$ cat src/rtl/seg_pkg.sv
// Shared constants, FSM state type and digit/BCD helpers for the 7-segment scan controller.
package seg_pkg;

  localparam logic [6:0] SEG_BLANK = 7'b1111111;
  localparam logic [6:0] SEG_MINUS = 7'b0111111;

  typedef enum logic [1:0] {
    IDLE   = 2'd0,
    SHIFT  = 2'd1,
    COMMIT = 2'd2
  } conv_st_e;

  // Active-low patterns, bit order {g,f,e,d,c,b,a}.
  function automatic logic [6:0] seg_of(input logic [3:0] d);
    case (d)
      4'd0:    seg_of = 7'b1000000;
      4'd1:    seg_of = 7'b1111001;
      4'd2:    seg_of = 7'b0100100;
      4'd3:    seg_of = 7'b0110000;
      4'd4:    seg_of = 7'b0011001;
      4'd5:    seg_of = 7'b0010010;
      4'd6:    seg_of = 7'b0000010;
      4'd7:    seg_of = 7'b1111000;
      4'd8:    seg_of = 7'b0000000;
      4'd9:    seg_of = 7'b0010000;
      default: seg_of = SEG_BLANK;
    endcase
  endfunction

  // Double-dabble pre-shift correction: +3 on every nibble >= 5.
  function automatic logic [11:0] dd_adjust(input logic [11:0] b);
    logic [11:0] r;
    r = b;
    for (int i = 0; i < 3; i++)
      if (b[i*4 +: 4] >= 4'd5) r[i*4 +: 4] = b[i*4 +: 4] + 4'd3;
    return r;
  endfunction

endpackage

$ cat src/rtl/seg_scan_ctrl_if.sv
// Load handshake plus segment/anode pins of the display controller.
interface seg_scan_ctrl_if;
  logic        load;
  logic [10:0] value;
  logic        busy;
  logic [3:0]  an;
  logic [6:0]  seg;
  logic        dp;

  modport master (output load, value, input busy, an, seg, dp);
  modport slave  (input load, value, output busy, an, seg, dp);
endinterface

$ cat src/rtl/bin_to_bcd_seq.sv
// Load handshake and sequential double-dabble: signed 11-bit value -> sign, overflow, 3-digit BCD.
module bin_to_bcd_seq
  import seg_pkg::*;
(
  input  logic        clk,
  input  logic        rst_n,
  input  logic        load,
  input  logic [10:0] value,
  output logic        busy,
  output logic [11:0] bcd,
  output logic        sign,
  output logic        ovf,
  output logic        done
);

  conv_st_e    state, nxt;
  logic [9:0]  mag;
  logic [3:0]  cnt;
  logic [11:0] adj;
  logic        ovf_in;
  logic [9:0]  mag_in;

  assign ovf_in = ($signed(value) > 11'sd999) || ($signed(value) < -11'sd999);
  // Only evaluated in range, so the low 10 bits of the negation are the magnitude.
  assign mag_in = ovf_in ? 10'd0 : (value[10] ? (~value[9:0] + 10'd1) : value[9:0]);
  assign adj    = dd_adjust(bcd);

  always_ff @(posedge clk or negedge rst_n)
    if (!rst_n) state <= IDLE;
    else        state <= nxt;

  always_comb begin
    nxt  = state;
    busy = (state != IDLE);
    done = 1'b0;
    case (state)
      IDLE:    if (load) nxt = SHIFT;
      SHIFT:   if (cnt == 4'd9) nxt = COMMIT;
      COMMIT:  begin done = 1'b1; nxt = IDLE; end
      default: nxt = IDLE;
    endcase
  end

  always_ff @(posedge clk or negedge rst_n)
    if (!rst_n) begin
      bcd  <= '0;
      mag  <= '0;
      cnt  <= '0;
      sign <= 1'b0;
      ovf  <= 1'b0;
    end else if (state == IDLE && load) begin
      bcd  <= '0;
      cnt  <= '0;
      mag  <= mag_in;
      sign <= value[10];
      ovf  <= ovf_in;
    end else if (state == SHIFT) begin
      {bcd, mag} <= {adj[10:0], mag, 1'b0};
      cnt        <= cnt + 4'd1;
    end

endmodule

$ cat src/rtl/seg_scan_ctrl.sv
// 4-digit common-anode scan controller: converts a signed distance to BCD and multiplexes it onto the pins.
module seg_scan_ctrl
  import seg_pkg::*;
#(
  parameter int REFRESH_DIV = 100000
) (
  input  logic            clk,
  input  logic            rst_n,
  seg_scan_ctrl_if.slave  bus
);

  localparam int CW = $clog2(REFRESH_DIV);

  logic [11:0]   cv_bcd, disp_bcd;
  logic          cv_sign, cv_ovf, cv_done;
  logic          disp_sign, disp_ovf;
  logic [CW-1:0] ref_cnt;
  logic [1:0]    idx;
  logic [3:0]    hun, ten, uni;
  logic [6:0]    pat;
  logic [3:0]    an_r;
  logic [6:0]    seg_r;

  bin_to_bcd_seq u_conv (
    .clk   (clk),
    .rst_n (rst_n),
    .load  (bus.load),
    .value (bus.value),
    .busy  (bus.busy),
    .bcd   (cv_bcd),
    .sign  (cv_sign),
    .ovf   (cv_ovf),
    .done  (cv_done)
  );

  // Display state changes only on done so a half-shifted accumulator is never shown.
  always_ff @(posedge clk or negedge rst_n)
    if (!rst_n) begin
      disp_bcd  <= '0;
      disp_sign <= 1'b0;
      disp_ovf  <= 1'b0;
    end else if (cv_done) begin
      disp_bcd  <= cv_bcd;
      disp_sign <= cv_sign;
      disp_ovf  <= cv_ovf;
    end

  always_ff @(posedge clk or negedge rst_n)
    if (!rst_n) begin
      ref_cnt <= '0;
      idx     <= '0;
    end else if (ref_cnt == CW'(REFRESH_DIV - 1)) begin
      ref_cnt <= '0;
      idx     <= idx + 2'd1;
    end else begin
      ref_cnt <= ref_cnt + 1'b1;
    end

  assign {hun, ten, uni} = disp_bcd;

  always_comb begin
    pat = SEG_BLANK;
    if (disp_ovf) pat = SEG_MINUS;
    else
      case (idx)
        2'd3:    pat = disp_sign ? SEG_MINUS : SEG_BLANK;
        2'd2:    if (hun != 4'd0) pat = seg_of(hun);
        2'd1:    if (hun != 4'd0 || ten != 4'd0) pat = seg_of(ten);
        default: pat = seg_of(uni);
      endcase
  end

  // an and seg share one register stage so the pins switch on the same edge.
  always_ff @(posedge clk or negedge rst_n)
    if (!rst_n) begin
      an_r  <= 4'b1110;
      seg_r <= 7'b1000000;
    end else begin
      an_r  <= ~(4'b0001 << idx);
      seg_r <= pat;
    end

  assign bus.an  = an_r;
  assign bus.seg = seg_r;
  assign bus.dp  = 1'b1;

endmodule

$ cat src/flat_wrapper.sv
// flat-port wrapper written by rule: the top's interface ports become plain ports
module seg_scan_ctrl_flat import seg_pkg::*;
#(
  parameter int REFRESH_DIV = 100000
)
  (clk, rst_n, bus_load, bus_value, bus_busy, bus_an, bus_seg, bus_dp);
  seg_scan_ctrl_if bus_i ();
  input  logic clk;
  input  logic rst_n;
  input wire logic [$bits(bus_i.load)-1:0] bus_load;
  input wire logic [$bits(bus_i.value)-1:0] bus_value;
  output wire logic [$bits(bus_i.busy)-1:0] bus_busy;
  output wire logic [$bits(bus_i.an)-1:0] bus_an;
  output wire logic [$bits(bus_i.seg)-1:0] bus_seg;
  output wire logic [$bits(bus_i.dp)-1:0] bus_dp;
  assign bus_i.load = bus_load;
  assign bus_i.value = bus_value;
  assign bus_busy = bus_i.busy;
  assign bus_an = bus_i.an;
  assign bus_seg = bus_i.seg;
  assign bus_dp = bus_i.dp;
  seg_scan_ctrl #(.REFRESH_DIV(REFRESH_DIV)) u_core (.clk(clk), .rst_n(rst_n), .bus(bus_i));
endmodule
$ cat config.mk
export PLATFORM = ihp-sg13g2
export DESIGN_NAME = seg_scan_ctrl_flat
export DESIGN_NICKNAME = d
export VERILOG_FILES = /design/src/rtl/seg_pkg.sv /design/src/rtl/seg_scan_ctrl_if.sv /design/src/rtl/bin_to_bcd_seq.sv /design/src/rtl/seg_scan_ctrl.sv /design/src/flat_wrapper.sv
export SDC_FILE = /design/constraint.sdc
export NUM_CORES = 1
export LEC_CHECK = 0
export ABC_AREA = 1
export BUFFER_PORTS_ARGS = -buffer_cell sg13g2_buf_2
export CAP_MARGIN = 20
export CORE_UTILIZATION = 52
export CTS_BUF_LIST = sg13g2_buf_4 sg13g2_buf_8 sg13g2_buf_16
export DETAILED_ROUTE_END_ITERATION = 6
export PLACE_DENSITY_LB_ADDON = 0.05
export SLEW_MARGIN = 10
export SYNTH_ARGS = -nofsm -noshare
export SYNTH_HDL_FRONTEND = slang
export SYNTH_SLANG_ARGS = --single-unit
$ cat constraint.sdc
create_clock -name clk -period 1.8 [get_ports clk]
set_clock_uncertainty 0.2 [all_clocks]
set_input_delay 0.45 -clock clk [delete_from_list [all_inputs] [get_ports clk]]
set_output_delay 0.45 -clock clk [all_outputs]
set_load 0.02 [all_outputs]
==> results_tabular.tex, run 1 <==
\begin{tabular}{lr}
\hline
Metric & Value \\
\hline
\multicolumn{2}{l}{\textbf{Logic synthesis}} \\
Unique cell type count in the Yosys netlist & 26 \\
Prevailing post-synth register cell & dfrbpq\_1 \\
Mapped Nets & 457 \\
Seq/Total Area, Yosys & 54.12\% \\
Synth cell count leaders & 74 x dfrbpq\_1, 74 x inv\_1, 61 x nand2\_1 \\
Xor/xnor share of the synthesized area & 3.250\% \\
Post-Synthesis Mean Instance Area & 15.12 um2 \\
Synthesis warning total & 1 \\
Netlist area before placement & 6699 um2 \\
Synthesized-area fraction occupied by and/or/nand/nor cells & 21.59\% \\
Top post-synthesis cells by area & dfrbpq\_1 54\%, o21ai\_1 8.1\%, nand2\_1 6.6\% \\
Share of synthesized area spent on multiplexers & 0\% \\
Count of mapped cells out of synthesis & 443 \\
Leading area contributor after synthesis & dfrbpq\_1 \\
Top-area cell type share of the netlist area & 54.12\% \\
Number of flip-flops and latches in the synthesized netlist & 74 \\
Synthesized-area fraction occupied by ao, oa, aoi and oai cells & 13.94\% \\
Main combinational cell family by area after synthesis & simple AND/OR/NAND/NOR gates \\
\multicolumn{2}{l}{\textbf{Layout}} \\
Post-route non-filler standard cell count & 516 \\
Synth-to-layout area growth & 17.85\% \\
Ant. Diodes & 0 \\
Finished Cell Area & 7894 um2 \\
Fraction of final layout cells with drive strength greater than 1 & 10.08\% \\
Layout Nets & 526 \\
Final-layout fill cell count & 628 \\
\multicolumn{2}{l}{\textbf{Routing}} \\
Top layer in use & Metal4 \\
Sum of routed wire segments on Metal2 & 5807 um \\
Detail Route Metal3 WL & 4332 um \\
Metal4 wirelength from detailed routing & 144 um \\
Mean routed wirelength per cell & 19.93 um \\
Final ANT Viol Nets & 0 \\
First-pass detailed-route iteration total & 5 \\
Ratio of routed vias to standard cells & 5.773 \\
Total via count in the routed design & 2979 \\
Violation count after the first detailed-route iteration & 194 \\
Routed wire length & 10280 um \\
Remaining routing DRC violations & 0 \\
\multicolumn{2}{l}{\textbf{Clock tree}} \\
Number of buffers added to fix hold violations after cts & 1 \\
Clk sink count & 74 \\
Total of cells resized after clock tree synthesis & 0 \\
Clock Path Buffers & 2 \\
Library cell used as clock root buffer & buf\_4 \\
Num CTS Buffers & 17 \\
Count of H-tree levels built during CTS & 4 \\
Post-CTS setup buffer count & 0 \\
Clock transition at the registers of the reported paths & 0.04 ns \\
Clock latency reported for the late side of the worst-skew pair & 0.46 ns \\
CTS tree & built \\
\multicolumn{2}{l}{\textbf{Place}} \\
Total placed cells including tap cells & 492 \\
Count of buffers inserted at the top-level ports & 25 \\
HPWL Detailed & 7916 um \\
Placement Cell Area & 7105 um2 \\
Final weighted congestion in routability-driven placement & 0.4736 \\
\multicolumn{2}{l}{\textbf{Setup path}} \\
End of the worst register-to-register path & u\_core.ref\_cnt[16]\$\_DFF\_PN0\_ \\
Reg2Reg Launch Point & u\_core.ref\_cnt[0]\$\_DFF\_PN0\_ \\
Category of cells accounting for the largest share of critical-path delay & buffers and inverters \\
Worst EP arrival & 1.73 ns \\
Start point of the critical path & bus\_value[0] \\
Bufs and invs on worst path & 4 \\
CP peak stage delay & 0.34 ns \\
Critical Path Sink & u\_core.u\_conv.mag[3]\$\_DFFE\_PN0P\_ \\
WS Path Type & in -> reg \\
Type of destination of the critical path & flip-flop \\
Register-to-register setup slack & 0.22 ns \\
Reg2reg path depth & 9 \\
Worst Path Required & 1.92 ns \\
Levels on crit path & 11 \\
Cells along the critical path & dlygate4sd3\_1, buf\_2, nor3\_1, nor2\_1, nand2\_1, o21ai\_1, nand2\_1, inv\_1, buf\_2, nand3\_1, a22oi\_1 \\
Crit-path slowest cell & dlygate4sd3\_1 \\
Type of origin of the critical path & input pin \\
Highest fanout seen on the critical path & 6 \\
\multicolumn{2}{l}{\textbf{Timing}} \\
Number of endpoints failing setup at the final stage & 0 \\
Final critical path time including I/O delays and setup & 1.605 ns \\
Post-route fraction of the period consumed by the critical path & 89.18\% \\
Final total negative setup slack & 0 ns \\
Max-Slew Margin vs Limit & 86.97\% \\
Max-fanout violation count & 1 \\
Final hold violation count & 0 \\
Top achievable clock speed & 622.9 MHz \\
Max-slew violation count & 0 \\
RSZ-0062 raised after global routing & false \\
Transition time at the pin with the least slew margin & 0.3266 ns \\
\multicolumn{2}{l}{\textbf{Global routing}} \\
First-pass GRT wire length & 17580 um \\
All-layer global routing usage & 6.939\% \\
Number of antenna violations at the first check in global routing & 0 \\
Maximum number of pins on one net before global-route repair & 17 \\
Number of global-route vias before repair & 3085 \\
Total gr overflow & 0 \\
\multicolumn{2}{l}{\textbf{Status}} \\
Violated checks & fanout limit \\
Run status & finished, violations left \\
\multicolumn{2}{l}{\textbf{Die}} \\
Row Count & 29 \\
Starting density of the core & 54.17\% \\
Die X-Extent & 148.5 um \\
Die extent in y & 148.5 um \\
Number of primary I/O pins & 27 \\
Floorplan core area & 12370 um2 \\
N\_taps & 0 \\
Die footprint & 22050 um2 \\
\multicolumn{2}{l}{\textbf{Run}} \\
Max capacitance violation total & 0 \\
\multicolumn{2}{l}{\textbf{Worst hold path}} \\
Tightest Hold Check Type & in -> async \\
\multicolumn{2}{l}{\textbf{Power}} \\
Total power per unit cell area & 793.5 nW/um2 \\
Worst-case vdd ir drop & 9089 uV \\
Leakage power & 329.4 nW \\
\hline
\end{tabular}
## worst register-to-register path, stage delays in order, from the launching register on
cell and delay [ns]:
dfrbpq_1 0.21, nand2_2 0.08, nor3_2 0.09, nand4_1 0.19, nor3_2 0.12, nand4_1 0.18, nor3_2 0.18, nand2_2 0.09
nand2b_2 0.04, nor2b_2 0.09
## routing by layer
layer | global-route usage, % | up-vias
Metal1 | - | 1657
Metal2 | 17.92 | 1282
Metal3 | 10.66 | 40
Metal4 | 0 | 0
Metal5 | 0 | -
## how the worst min path moves through the flow
stage | from | to | depth (start not counted)
2_1_floorplan | u_core.ref_cnt[1]$_DFF_PN0_ | u_core.ref_cnt[1]$_DFF_PN0_ | 1
3_3_place_gp | u_core.u_conv.cnt[2]$_DFFE_PN0P_ | u_core.u_conv.state[1]$_DFFE_PN0P_ | 1
3_5_place_dp | u_core.ref_cnt[1]$_DFF_PN0_ | u_core.ref_cnt[1]$_DFF_PN0_ | 1
4_1_cts | rst_n | u_core.u_conv.mag[7]$_DFFE_PN0P_ | 1
5_1_grt | rst_n | u_core.u_conv.mag[7]$_DFFE_PN0P_ | 1
6_report | rst_n | u_core.u_conv.mag[7]$_DFFE_PN0P_ | 1
## sequential cells by signal, summed over array words and instances, names as in the netlist
signal and cells:
u_core.bus.an 4, u_core.bus.seg 7, u_core.disp_bcd 12, u_core.disp_ovf 1
u_core.disp_sign 1, u_core.idx 2, u_core.ref_cnt 17, u_core.u_conv.bcd 12
u_core.u_conv.cnt 4, u_core.u_conv.mag 10, u_core.u_conv.ovf 1, u_core.u_conv.sign 1
u_core.u_conv.state 2
## cells by family after synthesis
logic type,after synthesis
AO/OA/AOI/OAI,98
AND/OR/NAND/NOR,172
XOR/XNOR,15
buffers and inverters,83
other,1
flip-flops,74
## final cells by class
cell class              count  area [um2]  area share, %
flip-flops and latches     74        3625          45.92
multi-input cells         285        2598          32.91
clock buffers              17       740.3          9.377
repair buffers             59       488.1          6.182
inverters                  74       402.8          5.102
clock inverters             6       32.66         0.4137
tie cells                   1       7.258        0.09193
## per-stage QoR
step	hold slack, ns	power (W)	utilization [%]	setup slack [ns]
after floorplan	0.05798	0.003984	-	0.1490
after global placement	0.06751	0.004342	57.46	0.1302
after detailed placement	0.07012	0.004375	57.46	0.04718
after CTS	0.02652	0.006303	63.84	0.2006
after global routing	0.01724	0.006611	63.84	0.05938
final	0.03155	0.006265	63.84	0.1947
## report_power, final
part | internal (W) | switching [W]
sequential | 0.00290 | 0.000200
combinational | 0.000478 | 0.000787
clock | 0.00137 | 0.000539
total | 0.00474 | 0.00152
## layout by cell type, fill, tap and decap left out, types with 2 or more instances in the layout
cell	synthesis	layout
inv_1	74	80
dfrbpq_1	74	74
nand2_1	61	61
o21ai_1	60	60
nor2_1	42	42
buf_1	9	30
buf_2	0	28
nand3_1	22	22
a21oi_1	20	20
buf_16	0	16
xnor2_1	13	13
nand4_1	11	11
a22oi_1	11	11
nor3_1	7	7
a21o_1	7	7
nor4_1	6	6
nor2b_1	5	5
nand2b_1	4	4
and2_1	4	4
nor3_2	3	3
nand2_2	2	2
xor2_1	2	2
No activity file was read; power rests on OpenSTA's default activity.
==> inputs of run 2 (changes only) <==
--- a/config.mk
+++ b/config.mk
@@ -8,7 +8,7 @@
 export ABC_AREA = 1
 export BUFFER_PORTS_ARGS = -buffer_cell sg13g2_buf_2
 export CAP_MARGIN = 20
-export CORE_UTILIZATION = 52
+export CORE_UTILIZATION = 35
 export CTS_BUF_LIST = sg13g2_buf_4 sg13g2_buf_8 sg13g2_buf_16
 export DETAILED_ROUTE_END_ITERATION = 6
 export PLACE_DENSITY_LB_ADDON = 0.05
==> results_tabular.tex, run 2 (same netlist as run 1, synthesis figures left out) <==
\begin{tabular}{lr}
\hline
Metric & Value \\
\hline
\multicolumn{2}{l}{\textbf{Clock tree}} \\
Library cell used as clock root buffer & buf\_4 \\
Clock latency reported for the late side of the worst-skew pair & 0.45 ns \\
Total of cells resized after clock tree synthesis & 0 \\
Clock Path Buffers & 2 \\
Clk sink count & 74 \\
Number of buffers added to fix hold violations after cts & 0 \\
Post-CTS setup buffer count & 0 \\
Num CTS Buffers & 17 \\
Clock transition at the registers of the reported paths & 0.03 ns \\
CTS tree & built \\
Count of H-tree levels built during CTS & 4 \\
\multicolumn{2}{l}{\textbf{Timing}} \\
Final hold violation count & 0 \\
RSZ-0062 raised after global routing & false \\
Final critical path time including I/O delays and setup & 1.587 ns \\
Number of endpoints failing setup at the final stage & 0 \\
Final total negative setup slack & 0 ns \\
Max-Slew Margin vs Limit & 86.97\% \\
Max-slew violation count & 0 \\
Transition time at the pin with the least slew margin & 0.3267 ns \\
Top achievable clock speed & 629.9 MHz \\
Max-fanout violation count & 1 \\
Post-route fraction of the period consumed by the critical path & 88.19\% \\
\multicolumn{2}{l}{\textbf{Place}} \\
Total placed cells including tap cells & 494 \\
HPWL Detailed & 8719 um \\
Final weighted congestion in routability-driven placement & 0.4880 \\
Count of buffers inserted at the top-level ports & 25 \\
\multicolumn{2}{l}{\textbf{Layout}} \\
Biggest regs & u\_core.ref\_cnt (17), u\_core.disp\_bcd (12), u\_core.u\_conv.bcd (12) \\
Post-route non-filler standard cell count & 517 \\
Top library cells by usage in the layout, fill and taps aside & 80 x inv\_1, 74 x dfrbpq\_1, 61 x nand2\_1 \\
Synth-to-layout area growth & 17.93\% \\
Most common library cell in the layout ignoring fill and taps & inv\_1 \\
Layout Nets & 527 \\
Ant. Diodes & 0 \\
Flip-flop count of the largest register, all copies and words added & 17 \\
Fraction of final layout cells with drive strength greater than 1 & 10.83\% \\
Final-layout fill cell count & 1162 \\
Most flops, register & u\_core.ref\_cnt \\
\multicolumn{2}{l}{\textbf{Setup path}} \\
Reg2Reg Launch Point & u\_core.ref\_cnt[0]\$\_DFF\_PN0\_ \\
Register-to-register setup slack & 0.21 ns \\
Reg2reg path depth & 9 \\
Worst Path Required & 1.94 ns \\
WS Path Type & reg -> reg \\
Worst EP arrival & 1.73 ns \\
Highest fanout seen on the critical path & 4 \\
End of the worst register-to-register path & u\_core.ref\_cnt[16]\$\_DFF\_PN0\_ \\
Type of destination of the critical path & flip-flop \\
Type of origin of the critical path & flip-flop \\
\multicolumn{2}{l}{\textbf{Die}} \\
Die extent in y & 173.3 um \\
Starting density of the core & 35.73\% \\
Number of primary I/O pins & 27 \\
Die X-Extent & 173.3 um \\
Row Count & 36 \\
Floorplan core area & 18750 um2 \\
N\_taps & 0 \\
Die footprint & 30050 um2 \\
\multicolumn{2}{l}{\textbf{Routing}} \\
Routed wire length & 11310 um \\
Sum of routed wire segments on Metal2 & 5742 um \\
Ratio of routed vias to standard cells & 5.897 \\
First-pass detailed-route iteration total & 4 \\
Violation count after the first detailed-route iteration & 116 \\
Mean routed wirelength per cell & 21.87 um \\
Total via count in the routed design & 3049 \\
Final ANT Viol Nets & 0 \\
Metal4 wirelength from detailed routing & 294 um \\
Detail Route Metal3 WL & 5271 um \\
Remaining routing DRC violations & 0 \\
\multicolumn{2}{l}{\textbf{Power}} \\
Leakage power & 717.2 nW \\
Worst-case vdd ir drop & 9468 uV \\
Total power per unit cell area & 795.1 nW/um2 \\
Total power after layout & 0.006282 W \\
\multicolumn{2}{l}{\textbf{Global routing}} \\
Number of global-route vias before repair & 3176 \\
First-pass GRT wire length & 18600 um \\
Grt Metal2 use & 12.51\% \\
Global-route track usage on Metal3 & 8.941\% \\
Metal4 usage in global routing & 0.3296\% \\
Most utilized layer in the global route result & Metal2 \\
Maximum number of pins on one net before global-route repair & 17 \\
Number of antenna violations at the first check in global routing & 0 \\
All-layer global routing usage & 5.341\% \\
Total gr overflow & 0 \\
\multicolumn{2}{l}{\textbf{Worst hold path}} \\
Hold-critical path depth & 3 \\
Worst hold endpoint & u\_core.u\_conv.mag[0]\$\_DFFE\_PN0P\_ \\
Tightest Hold Check Type & in -> reg \\
Worst hold path startpoint & bus\_value[0] \\
\multicolumn{2}{l}{\textbf{Status}} \\
Run status & finished, violations left \\
Violated checks & fanout limit \\
\multicolumn{2}{l}{\textbf{Run}} \\
Max capacitance violation total & 0 \\
\hline
\end{tabular}
-- run 2: cell types whose count changed in the layout (fill, tap and decap cells not counted) --
cell           previous run  this run
buf_2                    28        32
dlygate4sd3_1             1         0
buf_1                    30        28
-- run 2: where the power goes --
group          switching (W)  internal [W]
logic               0.000787      0.000482
clock network       0.000553       0.00137
registers           0.000196       0.00290
-- run 2: layout make-up --
class | instances | area (um2) | area share [%]
clock inverter | 6 | 32.66 | 0.4134
sequential | 74 | 3625 | 45.89
tie | 1 | 7.258 | 0.09187
multi-input combinational | 285 | 2598 | 32.89
inverter | 74 | 402.8 | 5.099
timing repair buffer | 60 | 493.5 | 6.247
clock buffer | 17 | 740.3 | 9.371
-- run 2: worst max path at each step --
stage                                      from                          endpoint  slack, ns  cells past startpoint
floorplan           u_core.ref_cnt[0]$_DFF_PN0_      u_core.ref_cnt[16]$_DFF_PN0_       0.15                      9
global placement                   bus_value[0]  u_core.u_conv.mag[9]$_DFFE_PN0P_       0.14                     10
detailed placement                bus_value[10]  u_core.u_conv.mag[1]$_DFFE_PN0P_       0.11                     10
CTS                 u_core.ref_cnt[0]$_DFF_PN0_      u_core.ref_cnt[16]$_DFF_PN0_       0.22                      9
global route        u_core.ref_cnt[0]$_DFF_PN0_      u_core.ref_cnt[16]$_DFF_PN0_       0.04                      9
finish              u_core.ref_cnt[0]$_DFF_PN0_      u_core.ref_cnt[16]$_DFF_PN0_       0.21                      9
-- run 2: layer usage --
metal,vias to the layer above,share of wire [%]
Metal1,1654,-
Metal4,0,2.6
Metal2,1363,51
Metal5,-,0
Metal3,32,47
-- run 2: worst max-delay path: stages, from the launching register on --
cell      delay [ns]
dfrbpq_1        0.21
nand2_2         0.08
nor3_2          0.10
nand4_1         0.20
nor3_2          0.12
nand4_1         0.18
nor3_2          0.17
nand2_2         0.09
nand2b_2        0.04
nor2b_2         0.09
-- run 2: metrics by stage --
step	cell area, um2	util [%]	setup slack, ns	hold WS [ns]
after floorplan	6699	-	0.1490	0.05798
after global placement	7127	38.02	0.1352	0.06874
after detailed placement	7127	38.02	0.1134	0.07098
after CTS	7900	42.14	0.2192	0.003724
after global routing	7900	42.14	0.04129	0.02682
final	7900	42.14	0.2125	0.01835
==> inputs of run 3 (changes only) <==
--- a/config.mk
+++ b/config.mk
@@ -6,11 +6,11 @@
 export NUM_CORES = 1
 export LEC_CHECK = 0
 export ABC_AREA = 1
-export BUFFER_PORTS_ARGS = -buffer_cell sg13g2_buf_2
 export CAP_MARGIN = 20
 export CORE_UTILIZATION = 35
 export CTS_BUF_LIST = sg13g2_buf_4 sg13g2_buf_8 sg13g2_buf_16
 export DETAILED_ROUTE_END_ITERATION = 6
+export DONT_BUFFER_PORTS = 1
 export PLACE_DENSITY_LB_ADDON = 0.05
 export SLEW_MARGIN = 10
 export SYNTH_ARGS = -nofsm -noshare
==> results_tabular.tex, run 3 (same netlist as run 1, synthesis figures left out) <==
\begin{tabular}{lr}
\hline
Metric & Value \\
\hline
\multicolumn{2}{l}{\textbf{Setup path}} \\
Crit-path slowest cell & dfrbpq\_1 \\
Cells along the critical path & nand2\_2, nor3\_2, nand4\_1, nor3\_2, nand4\_1, nor3\_2, nand2\_2, nand2b\_2, nor2b\_2 \\
CP peak stage delay & 0.21 ns \\
Category of cells accounting for the largest share of critical-path delay & simple AND/OR/NAND/NOR gates \\
Type of destination of the critical path & flip-flop \\
Highest fanout seen on the critical path & 4 \\
WS Path Type & reg -> reg \\
Worst Path Required & 1.94 ns \\
Crit path top cell by count & nor3\_2 \\
Bufs and invs on worst path & 0 \\
Worst EP arrival & 1.71 ns \\
Type of origin of the critical path & flip-flop \\
\multicolumn{2}{l}{\textbf{Layout}} \\
Finished Cell Area & 7679 um2 \\
Fraction of final layout cells with drive strength greater than 1 & 5.821\% \\
Most common library cell in the layout ignoring fill and taps & inv\_1 \\
Layout Nets & 491 \\
Most flops, register & u\_core.ref\_cnt \\
Post-route non-filler standard cell count & 481 \\
Biggest regs & u\_core.ref\_cnt (17), u\_core.disp\_bcd (12), u\_core.u\_conv.bcd (12) \\
Top library cells by usage in the layout, fill and taps aside & 80 x inv\_1, 74 x dfrbpq\_1, 61 x nand2\_1 \\
Final core utilization & 40.96\% \\
Ant. Diodes & 0 \\
Flip-flop count of the largest register, all copies and words added & 17 \\
Synth-to-layout area growth & 14.63\% \\
\multicolumn{2}{l}{\textbf{Routing}} \\
Violation count after the first detailed-route iteration & 83 \\
Routed wire length & 11470 um \\
Total via count in the routed design & 2911 \\
Detail Route Metal3 WL & 5303 um \\
Final ANT Viol Nets & 0 \\
Remaining routing DRC violations & 0 \\
Top layer in use & Metal5 \\
Metal4 wirelength from detailed routing & 80 um \\
Sum of routed wire segments on Metal2 & 6061 um \\
Ratio of routed vias to standard cells & 6.052 \\
Mean routed wirelength per cell & 23.85 um \\
First-pass detailed-route iteration total & 4 \\
\multicolumn{2}{l}{\textbf{Timing}} \\
Transition time at the pin with the least slew margin & 0.7009 ns \\
Number of endpoints failing setup at the final stage & 0 \\
Final worst hold slack & 0.01946 ns \\
Max-fanout violation count & 3 \\
Max-Slew Margin vs Limit & 72.05\% \\
Post-route fraction of the period consumed by the critical path & 87.50\% \\
Final critical path time including I/O delays and setup & 1.575 ns \\
Final total negative setup slack & 0 ns \\
Max-slew violation count & 0 \\
Top achievable clock speed & 634.9 MHz \\
RSZ-0062 raised after global routing & false \\
Final hold violation count & 0 \\
\multicolumn{2}{l}{\textbf{Global routing}} \\
Maximum number of pins on one net before global-route repair & 75 \\
Number of global-route vias before repair & 3138 \\
First-pass GRT wire length & 19000 um \\
Number of antenna violations at the first check in global routing & 0 \\
All-layer global routing usage & 5.432\% \\
Total gr overflow & 0 \\
\multicolumn{2}{l}{\textbf{Place}} \\
Count of buffers inserted at the top-level ports & 0 \\
HPWL Detailed & 8026 um \\
Final weighted congestion in routability-driven placement & 0.5034 \\
Total placed cells including tap cells & 451 \\
Placement Cell Area & 6762 um2 \\
\multicolumn{2}{l}{\textbf{Power}} \\
Part of the power in combinational logic & 18.9\% \\
Total power per unit cell area & 813.1 nW/um2 \\
Net switching power of the design & 0.001536 W \\
Sequential share of power & 50.2\% \\
Switching Fraction & 24.61\% \\
Internal Pwr Total & 0.004706 W \\
Leakage power & 736.3 nW \\
Power share of the clock group & 30.9\% \\
Worst-case vdd ir drop & 11560 uV \\
\multicolumn{2}{l}{\textbf{Die}} \\
N\_taps & 0 \\
Starting density of the core & 35.73\% \\
Die X-Extent & 173.3 um \\
Number of primary I/O pins & 27 \\
Die extent in y & 173.3 um \\
Floorplan core area & 18750 um2 \\
Row Count & 36 \\
Die footprint & 30050 um2 \\
\multicolumn{2}{l}{\textbf{Status}} \\
Violated checks & fanout limit \\
Run status & finished, violations left \\
\multicolumn{2}{l}{\textbf{Clock tree}} \\
Post-CTS setup buffer count & 0 \\
Clk sink count & 74 \\
Clock Path Buffers & 2 \\
Clock transition at the registers of the reported paths & 0.03 ns \\
Total of cells resized after clock tree synthesis & 0 \\
Num CTS Buffers & 17 \\
CTS tree & built \\
Count of H-tree levels built during CTS & 4 \\
Library cell used as clock root buffer & buf\_4 \\
Clock latency reported for the late side of the worst-skew pair & 0.46 ns \\
\multicolumn{2}{l}{\textbf{Run}} \\
Max capacitance violation total & 0 \\
\multicolumn{2}{l}{\textbf{Worst hold path}} \\
Tightest Hold Check Type & in -> reg \\
\hline
\end{tabular}
## run 3: power by group through the flow
stage | Clock, W | Sequential, W | Combinational [W]
after detailed placement | 0 | 0.00316 | 0.00115
after global placement | 0 | 0.00316 | 0.00114
after global routing | 0.00205 | 0.00317 | 0.00138
after floorplan | 0 | 0.00310 | 0.000888
after CTS | 0.00197 | 0.00314 | 0.00117
final | 0.00193 | 0.00313 | 0.00118
## run 3: routing by layer
layer | global-route usage [%] | vias up
Metal3 | 9.055 | 21
Metal5 | 0 | -
Metal1 | - | 1586
Metal2 | 13.11 | 1302
Metal4 | 0 | 2
## run 3: worst paths after layout
check | from | end | slack (ns) | depth (start not counted)
max in group asynchronous | rst_n | u_core.ref_cnt[2]$_DFF_PN0_ | 0.46 | 1
max reg2reg | u_core.ref_cnt[0]$_DFF_PN0_ | u_core.ref_cnt[16]$_DFF_PN0_ | 0.23 | 9
min in group asynchronous | rst_n | u_core.u_conv.cnt[0]$_DFFE_PN0P_ | 0.03 | 1
min | bus_value[1] | u_core.u_conv.mag[1]$_DFFE_PN0P_ | 0.02 | 3
min reg2reg | u_core.ref_cnt[1]$_DFF_PN0_ | u_core.ref_cnt[1]$_DFF_PN0_ | 0.08 | 1
max | u_core.ref_cnt[0]$_DFF_PN0_ | u_core.ref_cnt[16]$_DFF_PN0_ | 0.23 | 9
## run 3: tightest hold or removal path, stage by stage
cell	delay, ns
xnor2_1	0.05
a22oi_1	0.08
o21ai_1	0.06
## run 3: final cells by class
cell class	count	area, um2
fill	1155	11070
clock buffer	17	740.3
tie	1	7.258
clock inverter	6	32.66
timing repair buffer	24	272.2
multi-input combinational	285	2598
inverter	74	402.8
sequential	74	3625
## run 3: per-stage QoR
stage	setup WS [ns]	total power [W]
2_1_floorplan	0.1490	0.003984
3_3_place_gp	0.1728	0.004308
3_5_place_dp	0.1036	0.004316
4_1_cts	0.2399	0.006285
5_1_grt	0.008693	0.006598
6_report	0.2250	0.006243
## run 3: what timing repair did
| action | CTS | global route |
|---|---|---|
| setup endpoints to repair | 0 | 0 |
| hold buffers | 5 | 2 |
| hold endpoints to repair | 45 | 52 |
